[config.mk]
export PLATFORM = ihp-sg13g2
export DESIGN_NAME = alu_dispatch
export DESIGN_NICKNAME = d
export VERILOG_FILES = /design/src/rtl/alu_dispatch.sv
export SDC_FILE = /design/constraint.sdc
export NUM_CORES = 1
export LEC_CHECK = 0
export ABC_AREA = 1
export BUFFER_PORTS_ARGS = -buffer_cell sg13g2_buf_2
export CORE_ASPECT_RATIO = 0.9
export CORE_MARGIN = 20
export CORE_UTILIZATION = 55
export DETAILED_ROUTE_END_ITERATION = 12
export MAX_ROUTING_LAYER = Metal4
export PLACE_DENSITY = 0.82
export SETUP_SLACK_MARGIN = 0.02
export SLEW_MARGIN = 20
export SYNTH_ARGS = -nofsm -noshare
export SYNTH_HDL_FRONTEND = slang
export SYNTH_SLANG_ARGS = --single-unit
export TNS_END_PERCENT = 50
[constraint.sdc]
create_clock -name clk -period 17.72 [get_ports clk]
set_input_delay 1.772 -clock clk [delete_from_list [all_inputs] [get_ports clk]]
set_output_delay 1.772 -clock clk [all_outputs]
set_load 0.01 [all_outputs]
[src/rtl/alu_dispatch.sv]
// Request dispatcher for a fixed-latency external ALU: registers operands onto the ALU
// ports, tracks each op through a latency pipe, and returns results through an in-order FWFT FIFO.
module alu_dispatch #(
  parameter int WIDTH   = 128,
  parameter int LATENCY = 2,
  parameter int DEPTH   = 4
) (
  input  logic             clk,
  input  logic             rst,

  input  logic             req_valid,
  output logic             req_ready,
  input  logic [3:0]       req_opcode,
  input  logic [WIDTH-1:0] req_a,
  input  logic [WIDTH-1:0] req_b,
  input  logic [4:0]       req_shift,
  input  logic [3:0]       req_tag,

  output logic [3:0]       alu_opcode,
  output logic [WIDTH-1:0] alu_input1,
  output logic [WIDTH-1:0] alu_input2,
  output logic [4:0]       alu_shiftValue,
  input  logic [WIDTH-1:0] alu_result,
  input  logic             alu_carry,
  input  logic             alu_zero,
  input  logic             alu_ovf,
  input  logic             alu_sign,

  output logic             rsp_valid,
  input  logic             rsp_ready,
  output logic [WIDTH-1:0] rsp_result,
  output logic [3:0]       rsp_flags,
  output logic [3:0]       rsp_tag,
  output logic             rsp_err
);

  localparam int PTR_W   = (DEPTH > 1) ? $clog2(DEPTH) : 1;
  localparam int CNT_W   = $clog2(DEPTH + 1);
  localparam int STAGES  = LATENCY + 1;
  localparam int ENTRY_W = WIDTH + 9;

  // Handshakes: a transfer happens at a posedge where valid and ready are both 1.
  // req_ready depends only on the registered outstanding count; rsp_valid only on FIFO occupancy.
  logic [CNT_W-1:0] outstanding;
  logic             fire;
  logic             pop;

  assign req_ready = (outstanding < CNT_W'(DEPTH));
  assign fire      = req_valid & req_ready;
  assign pop       = rsp_valid & rsp_ready;

  // Outstanding spans the whole lifetime of an op (in the ALU pipe or queued), so the
  // FIFO can never be written while full.
  always_ff @(posedge clk or posedge rst) begin
    if (rst) begin
      outstanding <= '0;
    end else begin
      case ({fire, pop})
        2'b10:   outstanding <= outstanding + 1'b1;
        2'b01:   outstanding <= outstanding - 1'b1;
        default: outstanding <= outstanding;
      endcase
    end
  end

  always_ff @(posedge clk or posedge rst) begin
    if (rst) begin
      alu_opcode     <= '0;
      alu_input1     <= '0;
      alu_input2     <= '0;
      alu_shiftValue <= '0;
    end else if (fire) begin
      alu_opcode     <= req_opcode;
      alu_input1     <= req_a;
      alu_input2     <= req_b;
      alu_shiftValue <= req_shift;
    end
  end

  logic [STAGES-1:0]      sr_valid;
  logic [STAGES-1:0]      sr_err;
  logic [STAGES-1:0][3:0] sr_tag;

  // Stage k holds the op fired k edges ago; the last stage lines up with a valid alu_result.
  always_ff @(posedge clk or posedge rst) begin
    if (rst) begin
      sr_valid <= '0;
      sr_err   <= '0;
      sr_tag   <= '0;
    end else begin
      sr_valid[0] <= fire;
      sr_err[0]   <= (req_opcode >= 4'd7);
      sr_tag[0]   <= req_tag;
      for (int i = 1; i < STAGES; i++) begin
        sr_valid[i] <= sr_valid[i-1];
        sr_err[i]   <= sr_err[i-1];
        sr_tag[i]   <= sr_tag[i-1];
      end
    end
  end

  logic [ENTRY_W-1:0] mem [DEPTH];
  logic [PTR_W-1:0]   wr_ptr;
  logic [PTR_W-1:0]   rd_ptr;
  logic [CNT_W-1:0]   fifo_cnt;
  logic               wr;

  assign wr = sr_valid[LATENCY];

  always_ff @(posedge clk or posedge rst) begin
    if (rst) begin
      for (int i = 0; i < DEPTH; i++) begin
        mem[i] <= '0;
      end
      wr_ptr   <= '0;
      rd_ptr   <= '0;
      fifo_cnt <= '0;
    end else begin
      if (wr) begin
        mem[wr_ptr] <= {alu_result, alu_carry, alu_zero, alu_ovf, alu_sign,
                        sr_tag[LATENCY], sr_err[LATENCY]};
        wr_ptr      <= (wr_ptr == PTR_W'(DEPTH - 1)) ? '0 : wr_ptr + 1'b1;
      end
      if (pop) begin
        rd_ptr <= (rd_ptr == PTR_W'(DEPTH - 1)) ? '0 : rd_ptr + 1'b1;
      end
      case ({wr, pop})
        2'b10:   fifo_cnt <= fifo_cnt + 1'b1;
        2'b01:   fifo_cnt <= fifo_cnt - 1'b1;
        default: fifo_cnt <= fifo_cnt;
      endcase
    end
  end

  // First-word-fall-through: the head entry is always on the response payload.
  assign rsp_valid = (fifo_cnt != '0);
  assign {rsp_result, rsp_flags, rsp_tag, rsp_err} = mem[rd_ptr];

endmodule

After elaboration in Yosys (flattened, before gate mapping)
Cells that the tools add are included. Widths: inputs -> output; s select.

Equal/unequal tests: 6. Reduce and logical (&&, ||, !) cells: 4. Mux-type cells: 10. Add/subtract/negate cells: 6. Order comparisons: 5. Bitwise logic cells: 4.

Operator list (count): $bwmux 548 (1); $mux 137 (3); $bmux 137 s2 (1); $demux 137 s2 (1); $pmux 3 s2 (2); $eq 2x2->1 const B (4); $add 3x1->3 const B (2); $ge 3x3->1 const B (2); $not 2->3 (2); $sub 3x1->3 const B (2); $add 2x1->2 const B (2); $eq 2x1->1 const B (2); $ge 4x3->1 const B (1); $mux 2 (2); $reduce_bool 2->1 (2); $lt 3x1->1 const B (1); $lt 3x3->1 const B (1); $reduce_bool 3->1 (1); $and 1x1->1 (2); $logic_and 1x1->1 (1).

Output and inout port bits: 404. Flip-flop bits (word level): 841. Word-level logic and storage cells: 52. Bits of input ports: 405.

Longest topological paths before layout
Depth in word-level cells: 6. Gate-level depth with buffers: 10. Mapped depth without buffers: 8.

Least setup slack after synthesis
OpenSTA, ideal clock, no wires.

Path type: input port to flip-flop. Start point: in req_valid. End point: reg outstanding[1]. Slack: 15237 ps. Library setup time: 126 ps. Buffers on the path: 3. Arrival: 2357 ps. Data required time: 17594 ps. Cell stages on the path: 9. Path through: nand2_2 > buf_8 > nand3_1 > buf_8 > and2_1 > buf_4 > inv_4 > nand2_2 > o21ai_1.

Longest elaborated chain between the ends: 3. Elaborated cells on any way between the ends: 5. Classes of those cells: eq/ne (2); mux (1); bitwise (1); reduce/logical (1).

Ends and longest elaborated chain: from (decl) (RTL line 11) `input logic req_valid,`; $and 1x1->1 (*) (RTL line 49) `assign fire = req_valid & req_ready;`; $eq 2x1->1 / $eq 2x2->1 (equally long branches) (RTL line 58) `case ({fire, pop})`; $pmux 3 s2 / $reduce_bool 2->1 (equally long branches); to (signal assigned) (RTL line 59) `2'b10: outstanding <= outstanding + 1'b1;`; to (signal assigned) (RTL line 60) `2'b01: outstanding <= outstanding - 1'b1;`; to (signal assigned) (RTL line 61) `default: outstanding <= outstanding;`; to (decl) (RTL line 44) `logic [CNT_W-1:0] outstanding;`.

Mark *: on every way between the ends. The rest lies on a longest branch, timed or not. A chain may end at the register's enable or synchronous reset.

Worst setup path in the final report
Start point: reg rd_ptr[0]. End point: out rsp_result[80].

Longest elaborated chain between the ends: 4.

Ends and longest elaborated chain: from (decl) (RTL line 104) `logic [PTR_W-1:0] rd_ptr;`; from (signal assigned) (RTL line 125) `rd_ptr <= (rd_ptr == PTR_W'(DEPTH - 1)) ? '0 : rd_ptr + 1'b1;`; $not 2->3 (not written as such) (RTL line 137) `assign {rsp_result, rsp_flags, rsp_tag, rsp_err} = mem[rd_ptr];`; $bmux 137 s2 (RTL line 137); $mux 137 (not written as such) (2 in a row) (RTL line 137); to (decl) (RTL line 31) `output logic [WIDTH-1:0] rsp_result,`.

No other way between the ends. The select of a mux whose other input is x is not followed.

==> impl_metrics.toml <==
[outcome]
outcome = "finished with violations"
violations = "fanout limit"

[power]
p_total_mw = 7.84
internal-power_mw = 5.73
power_density_nw_per_um2 = 99.2
switchingPower_mw = 2.11
p_leak_nw = 3030
pwr-share-clk_pct = 20.6
power.share.sequential_pct = 52.8
sw_frac_of_total_pct = 26.9
peakVddDrop_mv = 4.84
p_comb_share_pct = 26.6

[clocking]
clockBufferDepth = 3
h-tree-depth = 4
clockRootBuffer = "buf_16"
cts_hold_buf = 0
cts_tree = "done"
clk_latency_ns = 0.35
cts.sinks = 841
cts_resized = 0
postCtsSetupRepairBufs = 0
path_clk_slew_ns = 0.02
cts_buffers = 123

[placement]
io_buffers = 808
dp_hpwl_mm = 122
pre_cts_slack_ns = 13.65
gp_congestion = 0.895
dpl_cell_area_um2 = 73200

[worst_setup_path]
crit_path_start_kind = "flop"
worstSetupPathType = "reg -> out"
r2r_slack_ns = 14.77
end_kind = "output port"
crit_fanout = 8
cp.required_ns = 15.95
worstPathArrival_ns = 2.33

[worst_hold_path]
min_path_type = "reg -> reg"

[timing]
hold_viol = 0
min_period_ns = 4.10
relSlewSlack_pct = 85.5
rsz0062_at_grt = "no"
drv_fanout = 1
fin_ws_ns = 13.62
slew_violations = 0
post-route-period-util_pct = 23.2
setup_violations = 0
tns_ns = 0
worst_pin_slew_ns = 0.365
worst_clock_skew_ns = 0.0129
max_freq_ghz = 0.244

[final_layout]
nNetsFinal = 4920
finish.utilization_pct = 67.8
syn2layout_area_growth_pct = 21.1
antenna_cells = 0
drive_gt1_share_pct = 21.1
stdcell_area_um2 = 79100

[routing]
drc = 0
routed_wl_mm = 158
routed_via_density = 6.52
drt-initial-drc-count = 1791
final_antenna_net_count = 0
wire_per_inst_um = 34.9
first_pass_iters = 5
via_count = 29500

[floorplanning]
core-area_um2 = 117000
fp.dieH_um = 367
fp.dieArea_um2 = 148000
die_w_um = 403
taps = 0
num_rows = 85
start_util_pct = 56.0
pin_count = 809

[synthesis]
syn_inst = 3337
synthDistinctLibCells = 23
ys_seq_elements = 841
synth_top_area_share_pct = 63.1
avgSynthCellArea_um2 = 19.6
synth_most_common_cell = "dfrbpq_1"
netlist_area_um2 = 65300
synth.area.top_cells = "dfrbpq_1 63%, nand2_1 9.2%, o21ai_1 7.7%, mux2_1 7.3%, a21oi_1 3.8%"
synth_commonest_cells = "841 x dfrbpq_1, 830 x nand2_1, 552 x o21ai_1"
yosys_warnings = 1
ys.flop_type = "dfrbpq_1"
yosysSeqAreaShare_pct = 63.1
syn_nets = 3742
yosys.area.top_type = "dfrbpq_1"

[global_route]
overflow = 0
grtUsageTotal_pct = 18.5
grt_pass1_vias = 29800
antenna_found_initial = 0
grt_pass1_wl_mm = 231
grt_max_degree = 17

[run]
maxCapViolCount = 0
==> state kept, by name, indices dropped and copies added (netlist names) <==
signal / flops
alu_opcode: 4
alu_shiftValue: 5
sr_tag: 12
alu_input1: 128
fifo_cnt: 3
sr_valid: 3
alu_input2: 128
mem: 548
sr_err: 3
outstanding: 3
rd_ptr: 2
wr_ptr: 2
==> critical path, stage by stage, from the launching register on <==
cell and delay (ns):
dfrbpq_1 0.24, buf_1 0.16, buf_1 0.16, buf_1 0.19
buf_1 0.18, buf_1 0.21, buf_1 0.17, buf_1 0.16
buf_1 0.17, a21oi_1 0.09, a22oi_1 0.12, buf_2 0.12
==> kinds of logic after synthesis <==
| kind of cell | Yosys count | share of synthesized area (%) |
|---|---|---|
| DFF | 841 | 63.1 |
| muxes | 264 | 7.33 |
| buffers and inverters | 403 | 6.00 |
| xor gates and xnor gates | 7 | 0.156 |
| AOI/OAI and AO/OA | 968 | 13.8 |
| and+or+nand+nor | 854 | 9.59 |
==> final timing paths <==
path	startpoint	endpoint	cells after the start
max	rd_ptr[0]$_DFFE_PP0P_	rsp_result[80]	11
min	sr_tag[2]$_DFF_PP0_	sr_tag[6]$_DFF_PP0_	0
max reg2reg	sr_valid[2]$_DFF_PP0_	mem[248]$_DFFE_PP0P_	14
min reg2reg	sr_tag[2]$_DFF_PP0_	sr_tag[6]$_DFF_PP0_	0
max in group asynchronous	rst	mem[12]$_DFFE_PP0P_	11
min in group asynchronous	rst	alu_input2[99]$_DFFE_PP0P_	2
==> layout by cell type, fill, tap and decap left out, drive strengths merged <==
| master | n |
|---|---|
| o21ai | 552 |
| nor2 | 6 |
| inv | 152 |
| nor2b | 1 |
| nand3 | 5 |
| nand2 | 839 |
| mux2 | 264 |
| xor2 | 2 |
| dfrbpq | 841 |
| a21oi | 278 |
| a22oi | 138 |
| nand2b | 2 |
| buf | 1435 |
| and2 | 1 |
| xnor2 | 5 |
==> cell type report <==
cell class	count	area (um^2)
flip-flops and latches	841	41200
inverters	151	835
multi-input cells	2093	20200
clock buffers	130	5900
clock inverters	1	5.44
repair buffers	1305	10900
fillers	4929	37500
==> power groups by stage <==
stage	sequential, mW	combinational [mW]	clock [mW]
final	4.14	2.08	1.62
after global routing	4.19	2.28	1.68
after CTS	4.13	2.08	1.62
after detailed placement	4.13	2.05	0
after global placement	4.12	1.99	0
after floorplan	4.25	1.18	0
==> stage by stage <==
step	std cells	hold WS, ns
after global placement	4390	0.185
after detailed placement	4390	0.184
final	4521	0.190
after CTS	4521	0.187
after global routing	4521	0.188
after floorplan	3337	0.184
==> routing by layer <==
layer | vias up | global-route usage, % | wire length [um]
Metal5 | - | - | 0
Metal4 | 0 | 0.437 | 7510
Metal3 | 1020 | 21.5 | 71300
Metal2 | 14100 | 32.8 | 79200
Metal1 | 14300 | - | -
(Power assumes the default switching activity.)
